--- src/rtl/scope_meas_sched.sv ---
// Measurement-window scheduler: hold-off, min/max/crossing accumulation over
// a fixed number of accepted samples, then result hand-off over valid/ready.
module scope_meas_sched #(
  parameter int unsigned WIN_LEN     = 1_000_000,
  parameter int unsigned HOLD_OFF    = 16,
  parameter int unsigned TIMEOUT_CYC = 5_000_000,
  parameter int unsigned HYST        = 4
) (
  input  logic        clk,
  input  logic        rst,
  input  logic        run,
  input  logic        single,
  input  logic        sample_valid,
  input  logic [7:0]  sample,
  output logic        res_valid,
  input  logic        res_ready,
  output logic [7:0]  res_max,
  output logic [7:0]  res_min,
  output logic [23:0] res_cross,
  output logic        res_timeout,
  output logic        busy
);

  typedef enum logic [1:0] {IDLE, HOLDOFF, ACQ, REPORT} state_t;

  localparam logic [31:0] WIN_LAST = 32'(WIN_LEN - 1);
  localparam logic [31:0] HO_LAST  = (HOLD_OFF > 0) ? 32'(HOLD_OFF - 1) : '0;
  localparam logic [31:0] TO_LAST  = 32'(TIMEOUT_CYC - 1);
  localparam logic [9:0]  HYST_W   = 10'(HYST);
  localparam state_t      FIRST_ST = (HOLD_OFF == 0) ? ACQ : HOLDOFF;

  state_t      state, state_nxt;
  logic [31:0] cnt;
  logic [31:0] cyc;
  logic [7:0]  thr;
  logic        armed;

  logic        start, ho_take, acq_take, win_done, to_hit, cyc_hit;
  logic [7:0]  max_nxt, min_nxt, thr_mid, hi, lo;
  logic [9:0]  hi_w;

  // State register plus registered handshake/status outputs
  always_ff @(posedge clk or posedge rst) begin
    if (rst) begin
      state     <= IDLE;
      res_valid <= 1'b0;
      busy      <= 1'b0;
    end else begin
      state     <= state_nxt;
      res_valid <= (state_nxt == REPORT);
      busy      <= (state_nxt != IDLE);
    end
  end

  // Next-state and per-cycle control decode
  always_comb begin
    state_nxt = state;
    start     = 1'b0;
    ho_take   = 1'b0;
    acq_take  = 1'b0;
    win_done  = 1'b0;
    to_hit    = 1'b0;
    cyc_hit   = (cyc == TO_LAST);
    unique case (state)
      IDLE: begin
        if (run || single) begin
          start     = 1'b1;
          state_nxt = FIRST_ST;
        end
      end
      HOLDOFF: begin
        ho_take = sample_valid;
        if (cyc_hit) begin
          to_hit    = 1'b1;
          state_nxt = REPORT;
        end else if (sample_valid && cnt == HO_LAST) begin
          state_nxt = ACQ;
        end
      end
      ACQ: begin
        acq_take = sample_valid;
        // the final sample beats a coincident timeout
        if (sample_valid && cnt == WIN_LAST) begin
          win_done  = 1'b1;
          state_nxt = REPORT;
        end else if (cyc_hit) begin
          to_hit    = 1'b1;
          state_nxt = REPORT;
        end
      end
      REPORT: begin
        if (res_ready) begin
          if (run) begin
            start     = 1'b1;
            state_nxt = FIRST_ST;
          end else begin
            state_nxt = IDLE;
          end
        end
      end
    endcase
  end

  // Accumulator next values, hysteresis window and next threshold
  always_comb begin
    max_nxt = (sample > res_max) ? sample : res_max;
    min_nxt = (sample < res_min) ? sample : res_min;
    thr_mid = 8'(({1'b0, max_nxt} + {1'b0, min_nxt}) >> 1);
    hi_w    = {2'b00, thr} + HYST_W;
    hi      = (hi_w > 10'd255) ? 8'hFF : hi_w[7:0];
    lo      = ({2'b00, thr} < HYST_W) ? 8'h00 : (thr - HYST_W[7:0]);
  end

  // Window counters, accumulators (which are the result registers) and threshold
  always_ff @(posedge clk or posedge rst) begin
    if (rst) begin
      cnt         <= '0;
      cyc         <= '0;
      res_max     <= '0;
      res_min     <= '1;
      res_cross   <= '0;
      res_timeout <= 1'b0;
      armed       <= 1'b0;
      thr         <= 8'd128;
    end else if (start) begin
      cnt         <= '0;
      cyc         <= '0;
      res_max     <= '0;
      res_min     <= '1;
      res_cross   <= '0;
      res_timeout <= 1'b0;
      armed       <= 1'b0;
    end else begin
      if (state == HOLDOFF || state == ACQ) cyc <= cyc + 32'd1;
      if (ho_take) cnt <= (cnt == HO_LAST) ? '0 : cnt + 32'd1;
      if (acq_take) begin
        cnt     <= cnt + 32'd1;
        res_max <= max_nxt;
        res_min <= min_nxt;
        if (armed && sample >= hi) begin
          if (res_cross != '1) res_cross <= res_cross + 24'd1;
          armed <= 1'b0;
        end else if (sample <= lo) begin
          armed <= 1'b1;
        end
      end
      if (to_hit) res_timeout <= 1'b1;
      if (win_done) thr <= thr_mid;
    end
  end

endmodule

--- config.mk ---
export PLATFORM = asap7
export DESIGN_NAME = scope_meas_sched
export DESIGN_NICKNAME = d
export VERILOG_FILES = /design/src/rtl/scope_meas_sched.sv
export SDC_FILE = /design/constraint.sdc
export NUM_CORES = 1
export LEC_CHECK = 0
export BUFFER_PORTS_ARGS = -buffer_cell BUFx4_ASAP7_75t_R
export CAP_MARGIN = 10
export CORE_MARGIN = 1.5
export CORE_UTILIZATION = 60
export CORNER = TC
export CTS_CLUSTER_SIZE = 25
export DETAILED_ROUTE_END_ITERATION = 6
export PLACE_DENSITY = 0.81
export SYNTH_ARGS = -nofsm -noshare
export SYNTH_HDL_FRONTEND = slang
export SYNTH_SLANG_ARGS = --single-unit
--- constraint.sdc ---
# times in ps, capacitances in fF
create_clock -name clk -period 735 [get_ports clk]
set_clock_uncertainty 20 [all_clocks]
set_input_delay 147 -clock clk [delete_from_list [all_inputs] [get_ports clk]]
set_output_delay 147 -clock clk [all_outputs]
set_load 0.5 [all_outputs]
* Word-level counts from Yosys, hierarchy flattened *
Index checks and enable logic that the tools add are counted.

storage, ports and cells
  bits in registers = 118
  logic and storage cells = 92
  input bits = 14
  output and inout bits = 43

operators by class
  order comparisons = 6
  reduce and logical (&&, ||, !) cells = 17
  equality and inequality tests = 8
  $add $sub $neg = 6
  multiplexer cells = 43
  bitwise operators = 1

operators by type and width
  operator                                                       number
  2-to-1 mux 32 bit                                              6
  2-to-1 mux 24 bit                                              4
  adder 32 x 1 -> 32 bit, second input constant                  2
  2-to-1 mux 8 bit                                               8
  == test 32 x 20 -> 1 bit, second input constant                1
  == test 32 x 23 -> 1 bit, second input constant                1
  == test 32 x 4 -> 1 bit, second input constant                 1
  adder 24 x 1 -> 24 bit, second input constant                  1
  != test 24 bit, second input constant                          1
  2-to-1 mux 1 bit                                               16
  2-to-1 mux 2 bit                                               6
  nonzero test 2 bit                                             6
  adder 8 x 3 -> 9 bit, second input constant                    1
  adder 8 x 8 -> 9 bit                                           1
  greater-than comparator 9 x 8 -> 1 bit, second input constant  1
  greater-or-equal comparator 8 bit                              1
  greater-than comparator 8 bit                                  1
  <= comparator 8 bit                                            1
  less-than comparator 8 x 3 -> 1 bit, second input constant     1
  less-than comparator 8 bit                                     1
  one-hot mux 2 bit (4 select lines)                             1
  subtractor 8 x 3 -> 8 bit, second input constant               1
  == test 2 bit, second input constant                           3
  nonzero test 3 bit                                             2
  other kinds (8)                                                13

* Longest topological paths before layout *
Gate-level depths: netlist of the first run.

  depth after elaboration = 8
  gate-level depth with buffers = 13
  depth with buffers taken out = 11

* Worst setup path after synthesis of the first run *
OpenSTA, ideal clock, no wires.

  kind = input -> register
  start = input run
  end = register cnt[29]
  stages on the path = 10
  path slack = 189.6 ps
  data arrival time = 506.9 ps
  setup time = 18.5 ps
  buffers on the path = 1
  data required time = 696.5 ps
  path through = INVx1 OR4x1 AND3x2 OR4x1 BUFx3 OR3x2 OR5x1 OR4x1 XOR2x2 AND2x4

on the way
  longest elaborated chain between the ends = 4
  elaborated cells on any way between the ends = 7
  those cells by class = 5 x mux; 2 x reduce/logical

ends and longest elaborated chain
  element                                                                          RTL line  RTL
  start: declaration                                                               11        input logic run,
  2-to-1 mux 1 bit / logical OR 1 bit (equally long branches)                      93, 66
  2-to-1 mux 1 bit (on tied branches)                                              92, 66
  one-hot mux 1 bit (2 select lines) *                                             64        unique case (state)
  nonzero test 3 bit (no source line) / 2-to-1 mux 32 bit (equally long branches)  -
  end signal: assignment                                                           135       if (ho_take) cnt <= (cnt == HO_LAST) ? '0 : cnt + 32'd1;
  end signal: assignment                                                           137       cnt <= cnt + 32'd1;
  end: declaration                                                                 33        logic [31:0] cnt;

Mark *: on every way between the ends. The rest lies on a longest branch, timed or not.
A chain may end at the register's enable or synchronous reset.

* Final worst setup path of the first run *
  start = register state[1]
  end = register cnt[29]

on the way
  longest elaborated chain between the ends = 4
  elaborated cells on any way between the ends = 10
  those cells by class = 3 x eq/ne; 5 x mux; 2 x reduce/logical

ends and longest elaborated chain
  element                   RTL line  RTL
  start: declaration        32        state_t state, state_nxt;
  start signal: assignment  49        state <= state_nxt;
  == test 2 bit             64
  2-to-1 mux 1 bit          64
  2-to-1 mux 32 bit         136       if (acq_take) begin
  2-to-1 mux 32 bit         125       end else if (start) begin

Several ways; a longest one is shown, not always the timed one.

==> flow_metrics.env, run 1 <==
export IMPL_critical_path_class="reg -> reg"
export IMPL_stdcell_count=1097
export IMPL_via_per_inst=7.60
export IMPL_synthToLayoutAreaGrowth_pct=13.9
export IMPL_rows=50
export IMPL_setup_viol=0
export IMPL_arrival_ps=588
export IMPL_endpoint_kind="register"
export IMPL_synth_avg_cell_area_um2=0.139
export IMPL_antenna_cells=0
export IMPL_syn_inst=829
export IMPL_synthFlopType="DFFASRHQNx1"
export IMPL_post_route_min_period_ps=544
export IMPL_crit_path_frequent_cell="OR4x1"
export IMPL_crit_chain="XNOR2x1, OR2x2, AND3x2, OR4x1, OR3x2, OR5x1, OR4x1, XOR2x2, AND2x4"
export IMPL_start_kind="register"
export IMPL_p_leak_nw=107
export IMPL_die_y_um=16.8
export IMPL_place_gp_congestion=0.597
export IMPL_async_flop_share_pct=100
export IMPL_synthTopCellsByArea="DFFASRHQNx1 39%, AND3x1 5.8%, XOR2x2 4.6%, OR3x1 4.4%, OAI21x1 3.9%"
export IMPL_cp_required_ps=779
export IMPL_hold_path_end="res_timeout"
export IMPL_slew_headroom_pct=37.0
export IMPL_cp_top_family="simple AND/OR/NAND/NOR gates"
export IMPL_syn_cell_area_um2=115
export IMPL_fmax_mhz=1840
export IMPL_initialDrtViolationCount=276
export IMPL_insertion_delay_ps=84
export IMPL_rrSetupSlack_ps=191
export IMPL_dpl_instance_area_um2=126
export IMPL_ios=57
export IMPL_yosys_cell_count_top_type="DFFASRHQNx1"
export IMPL_crit_slowest_cell="DFFASRHQNx1"
export IMPL_cpPeakStageDelay_ps=92
export IMPL_timing_rr_end="cnt[29]"
export IMPL_grt_setup_unrepaired="no"
export IMPL_ir_worst_vdd_uv=1570
export IMPL_detailed_place_hpwl_mm=1.60
export IMPL_die_w_um=16.8
export IMPL_synth_top_cells_by_count="118 x DFFASRHQNx1, 78 x INVx1, 76 x AND3x1, 58 x OR3x1"
export IMPL_final_period_utilization_pct=74.0
export IMPL_fin_nets=1001
export IMPL_drive_gt1_share_pct=27.6
export IMPL_wl_m3_mm=1.12
export IMPL_ant_nets=0
export IMPL_cts_buffer_depth=2
export IMPL_crit_fanout=10
export IMPL_power_density_nw_per_um2=3740
export IMPL_critPathBufInv=0
export IMPL_cts_inserted_buffers=17
export IMPL_r2r_cells=9
export IMPL_wl_per_cell_um=2.02
export IMPL_clk_pin_slew_ps=13
export IMPL_fin_area_um2=131
export IMPL_clock_sinks=118
export IMPL_io_buffers=56
export IMPL_via_count=8337
export IMPL_min_path_cells=1
export IMPL_grt_pass1_vias=7432
export IMPL_cts_tree="done"
export IMPL_min_path_type="reg -> reg"
export IMPL_cts_setup_buffers=0
export IMPL_grtUsageTotal_pct=9.55
export IMPL_post_place_ws_ps=143
export IMPL_wl_m4_um=226
export IMPL_worst_pin_slew_ps=202
export IMPL_synth_top_area_cell="DFFASRHQNx1"
export IMPL_overflow=0
export IMPL_m2_length_um=835
export IMPL_initial_core_util_pct=61.6
export IMPL_maxCapViolCount=0
export IMPL_cts_resized=0
export IMPL_min_from="res_timeout"
export IMPL_drtPass1Iterations=3
export IMPL_dp_cells=1067
export IMPL_design_core_area_um2=187
export IMPL_finalHoldViolations=0
export IMPL_synthDistinctLibCells=46
export IMPL_setup_ws_ps=191
export IMPL_reg2reg_from="state[1]"
export IMPL_cts_htree_levels=4
export IMPL_wirelength_mm=2.22
export IMPL_grt_pass1_wl_mm=3.60
export IMPL_ys_ff_latch=118
export IMPL_drcViolationCount=0
export IMPL_ys_seq_area_share_pct=38.9
export IMPL_multi_input_area_um2=63.7
export IMPL_fin_tns_setup_ps=0
export IMPL_die_area_um2=284
export IMPL_status="completed"
export IMPL_nFillCells=1011
export IMPL_grt_max_degree=62
export IMPL_cts_root_buf="BUFx4"
export IMPL_synth_top_area_share_pct=38.9
export IMPL_regArea_um2=44.7
export IMPL_yosys_warnings=1
export IMPL_final_max_slew_violation_count=0
export IMPL_ctsHoldBuffers=0
-- logic make-up (layout without fill, tap and decap cells) --
| kind of cell | Yosys count | in the layout | synth area share (%) |
|---|---|---|---|
| compound gates | 197 | 197 | 20.4 |
| xor+xnor | 47 | 47 | 6.57 |
| fa+ha+maj | 5 | 5 | 0.634 |
| buf+inv | 116 | 167 | 5.66 |
| flops | 118 | 118 | 38.9 |
| other cells | 1 | 118 | 0.0381 |
| simple gates | 345 | 345 | 27.8 |
-- per-layer routing --
layer	GRT usage, %	part of all wire, %	vias to the layer above
M7	0	0	-
M6	0	0	0
M5	2.08	1.7	0
M4	2.10	10	52
M3	18.8	50	549
M2	23.6	38	4598
M1	-	-	3138
-- layout by cell type (no fill, tap or decap), types with 13 or more instances in the layout --
| cell | netlist | layout |
|---|---|---|
| AND2x2 | 38 | 38 |
| AND3x1 | 76 | 76 |
| AND4x1 | 22 | 22 |
| AO21x1 | 44 | 44 |
| AOI21x1 | 26 | 26 |
| BUFx10 | 0 | 20 |
| BUFx4 | 0 | 57 |
| DFFASRHQNx1 | 118 | 118 |
| INVx1 | 78 | 77 |
| NAND2x1 | 44 | 44 |
| NOR2x1 | 29 | 29 |
| OA211x2 | 19 | 19 |
| OA21x2 | 20 | 20 |
| OAI21x1 | 38 | 38 |
| OR2x2 | 29 | 29 |
| OR3x1 | 58 | 58 |
| OR4x1 | 24 | 24 |
| TIEHIx1 | 1 | 118 |
| XNOR2x2 | 13 | 13 |
| XOR2x2 | 33 | 33 |
-- through the flow --
stage | power [W] | hold WS (ps) | utilization (%)
CTS | 0.000492 | 44.5 | 70.1
finish | 0.000490 | 43.4 | 70.1
floorplan | 0.000272 | 36.4 | -
detailed placement | 0.000289 | 44.8 | 67.5
global route | 0.000506 | 44.8 | 70.1
global placement | 0.000288 | 44.4 | 67.5
-- how the worst max path moves through the flow --
stage | startpoint | endpoint | slack [ps] | depth (start not counted)
3_5_place_dp | run | cnt[29] | 143 | 10
5_1_grt | state[1] | cnt[29] | 177 | 9
4_1_cts | state[1] | cnt[29] | 193 | 9
6_report | state[1] | cnt[29] | 191 | 9
2_1_floorplan | rst | res_min[0] | 105 | 1
3_3_place_gp | run | cnt[29] | 149 | 10
-- report_power, final --
group,switching [W],total (W),internal [W]
Combinational,0.0000724,0.000134,0.0000615
Clock,0.0000780,0.000203,0.000125
Sequential,0.0000149,0.000153,0.000138
Total,0.000165,0.000490,0.000324
-- worst reg2reg max path, stage by stage, from the launching register on --
cell and delay, ps:
DFFASRHQNx1 92, XNOR2x1 51, OR2x2 39, AND3x2 27
OR4x1 63, OR3x2 55, OR5x1 67, OR4x1 54
XOR2x2 40, AND2x4 18
-- registers in the layout, summed over array words and instances, names as in the netlist --
register and flops:
busy 1, res_valid 1, res_min 8, res_cross 24
res_timeout 1, cyc 32, armed 1, state 2
res_max 8, cnt 32, thr 8
-- layout make-up --
cell class	count	area share, %
well taps	100	2.23
clock buffers	24	3.36
multi-input cells	594	48.6
inverters	78	2.63
tie cells	118	3.94
flip-flops and latches	118	34.2
repair buffers	59	4.66
clock inverters	6	0.368
Power figures use the tool's default switching activity.
==> run 2: changes to the inputs <==
--- a/config.mk
+++ b/config.mk
@@ -8,11 +8,11 @@
 export BUFFER_PORTS_ARGS = -buffer_cell BUFx4_ASAP7_75t_R
 export CAP_MARGIN = 10
 export CORE_MARGIN = 1.5
-export CORE_UTILIZATION = 60
+export CORE_UTILIZATION = 56
 export CORNER = TC
 export CTS_CLUSTER_SIZE = 25
 export DETAILED_ROUTE_END_ITERATION = 6
-export PLACE_DENSITY = 0.81
+export PLACE_DENSITY = 0.79
 export SYNTH_ARGS = -nofsm -noshare
 export SYNTH_HDL_FRONTEND = slang
 export SYNTH_SLANG_ARGS = --single-unit
==> constraint.sdc (replaced) <==
# times in ps, capacitances in fF
create_clock -name clk -period 460 [get_ports clk]
set_clock_uncertainty 20 [all_clocks]
set_input_delay 92 -clock clk [delete_from_list [all_inputs] [get_ports clk]]
set_output_delay 92 -clock clk [all_outputs]
set_load 0.5 [all_outputs]
==> run 2 against run 1 <==
Compared with the run above: die area up 5.9%; clock power up 64%; flip-flop and latch count did not move; sequential power rose by 56%; design area grew 8.4%; total power rose by 70%; non-clock buffer count rose by 112; worst setup slack lost 190 ps; register-to-register slack got worse by 190 ps; utilization rose by 0.47 points; sequential share of layout area shrank 2.6 points; critical path type unchanged; critical endpoint unchanged; largest power group unchanged.
==> flow_metrics.env, run 2 (same netlist as run 1, synthesis figures left out) <==
export IMPL_initialDrtViolationCount=245
export IMPL_detailed_place_hpwl_mm=1.74
export IMPL_fin_nets=1114
export IMPL_power_frac_clock_pct=39.8
export IMPL_sw_frac_of_total_pct=34.7
export IMPL_cts_buffer_depth=2
export IMPL_finalHoldViolations=0
export IMPL_post_route_min_period_ps=457
export IMPL_cts_root_buf="BUFx4"
export IMPL_cts_inserted_buffers=17
export IMPL_pwr_share_seq_pct=28.7
export IMPL_grt_pass1_vias=7778
export IMPL_p_total_w=0.000834
export IMPL_stdcell_count=1216
export IMPL_dp_cells=1173
export IMPL_clock_sinks=118
export IMPL_timing_rr_end="cnt[29]"
export IMPL_die_w_um=17.3
export IMPL_rows=52
export IMPL_comb_power_share_pct=31.5
export IMPL_worst_pin_slew_ps=148
export IMPL_drcViolationCount=0
export IMPL_status="completed"
export IMPL_grt_max_degree=81
export IMPL_r2r_cells=9
export IMPL_final_period_utilization_pct=99.3
export IMPL_min_path_type="in -> async"
export IMPL_largestRegisters="cnt x32, cyc x32, res_cross x24"
export IMPL_grt_setup_unrepaired="yes"
export IMPL_grtUsageTotal_pct=9.27
export IMPL_synthToLayoutAreaGrowth_pct=23.4
export IMPL_grt_pass1_wl_mm=3.74
export IMPL_fmax_mhz=2190
export IMPL_slew_headroom_pct=53.8
export IMPL_crit_fanout=6
export IMPL_start_kind="register"
export IMPL_clk_pin_slew_ps=14
export IMPL_cts_htree_levels=4
export IMPL_overflow=0
export IMPL_ios=57
export IMPL_initial_core_util_pct=57.2
export IMPL_cts_resized=0
export IMPL_cp_required_ps=504
export IMPL_power_density_nw_per_um2=5880
export IMPL_final_cell_mix="118 x DFFASRHQNx1, 118 x TIEHIx1, 105 x BUFx3"
export IMPL_endpoint_kind="register"
export IMPL_die_area_um2=300
export IMPL_rrSetupSlack_ps=3
export IMPL_maxCapViolCount=0
export IMPL_ir_worst_vdd_uv=2580
export IMPL_reg2reg_from="state[1]"
export IMPL_antenna_cells=0
export IMPL_p_int_w=0.000545
export IMPL_via_count=8803
export IMPL_place_gp_congestion=0.549
export IMPL_cts_tree="done"
export IMPL_io_buffers=56
export IMPL_via_per_inst=7.24
export IMPL_drive_gt1_share_pct=35.3
export IMPL_wl_per_cell_um=1.89
export IMPL_arrival_ps=501
export IMPL_insertion_delay_ps=84
export IMPL_final_max_slew_violation_count=0
export IMPL_design_core_area_um2=201
export IMPL_ant_nets=0
export IMPL_critical_path_class="reg -> reg"
export IMPL_p_leak_nw=126
export IMPL_drtPass1Iterations=4
export IMPL_die_y_um=17.3
export IMPL_setup_viol=0
export IMPL_p_switching_w=0.000290
export IMPL_wirelength_mm=2.30
-- run 2: through the flow --
stage / hold slack [ps] / cell area [um^2] / util (%) / TNS, ps / setup slack (ps)
detailed placement: 40.2 / 135 / 67.4 / -207 / -35.8
global placement: 38.9 / 135 / 67.4 / -198 / -32.9
CTS: 15.6 / 141 / 70.3 / 0 / 2.11
finish: 15.4 / 142 / 70.6 / 0 / 3.44
floorplan: 36.4 / 121 / - / -286 / -22.5
global route: 12.1 / 142 / 70.6 / -33.3 / -7.42
-- run 2: power by group through the flow --
stage	combinational [W]	sequential (W)	clock (W)
2_1_floorplan	0.000194	0.000244	0
3_3_place_gp	0.000255	0.000243	0
3_5_place_dp	0.000257	0.000244	0
4_1_cts	0.000261	0.000239	0.000335
5_1_grt	0.000275	0.000240	0.000345
6_report	0.000263	0.000239	0.000332
-- run 2: repair_timing --
item,4_1_cts,5_1_grt
hold buffers,0,0
pin swaps,2,13
setup buffers,3,7
endpoints found under the setup margin,15,23
cloned,1,0
-- run 2: metal layers --
metal	wire length [um]	share of wire (%)	global-route usage, %	up-vias
M6	0	0	0	0
M4	237	10	2.25	55
M7	0	0	0	-
M2	876	38	22.5	4860
M5	38	1.7	1.77	0
M1	-	-	-	3367
M3	1140	50	18.7	521
-- run 2: worst max-delay path, cell delays in order (launching register included) --
cell and delay [ps]:
DFFASRHQNx1 80, XNOR2x1 33, OR2x2 28, AND3x2 25, OR4x1 43, OR3x2 38, OR5x1 61, OR4x1 50
XOR2x2 39, AND2x4 18
-- run 2: layout make-up --
| type | instances | area (um^2) |
|---|---|---|
| clock buffer | 20 | 3.95 |
| clock inverter | 12 | 1.33 |
| fill | 1034 | 59.1 |
| inverter | 78 | 3.44 |
| multi-input combinational | 595 | 63.8 |
| sequential | 118 | 44.7 |
| tap | 104 | 3.03 |
| tie | 118 | 5.16 |
| timing repair buffer | 171 | 16.4 |
-- run 2: worst max-delay path by stage --
stage	start	to	depth (start not counted)	slack, ps
global placement	sample[6]	thr[6]	13	-33
global route	state[1]	cnt[29]	9	-7
floorplan	run	cnt[29]	10	-22
CTS	res_cross[9]	res_cross[5]	9	2
finish	state[1]	cnt[29]	9	3
detailed placement	sample[6]	thr[6]	13	-36
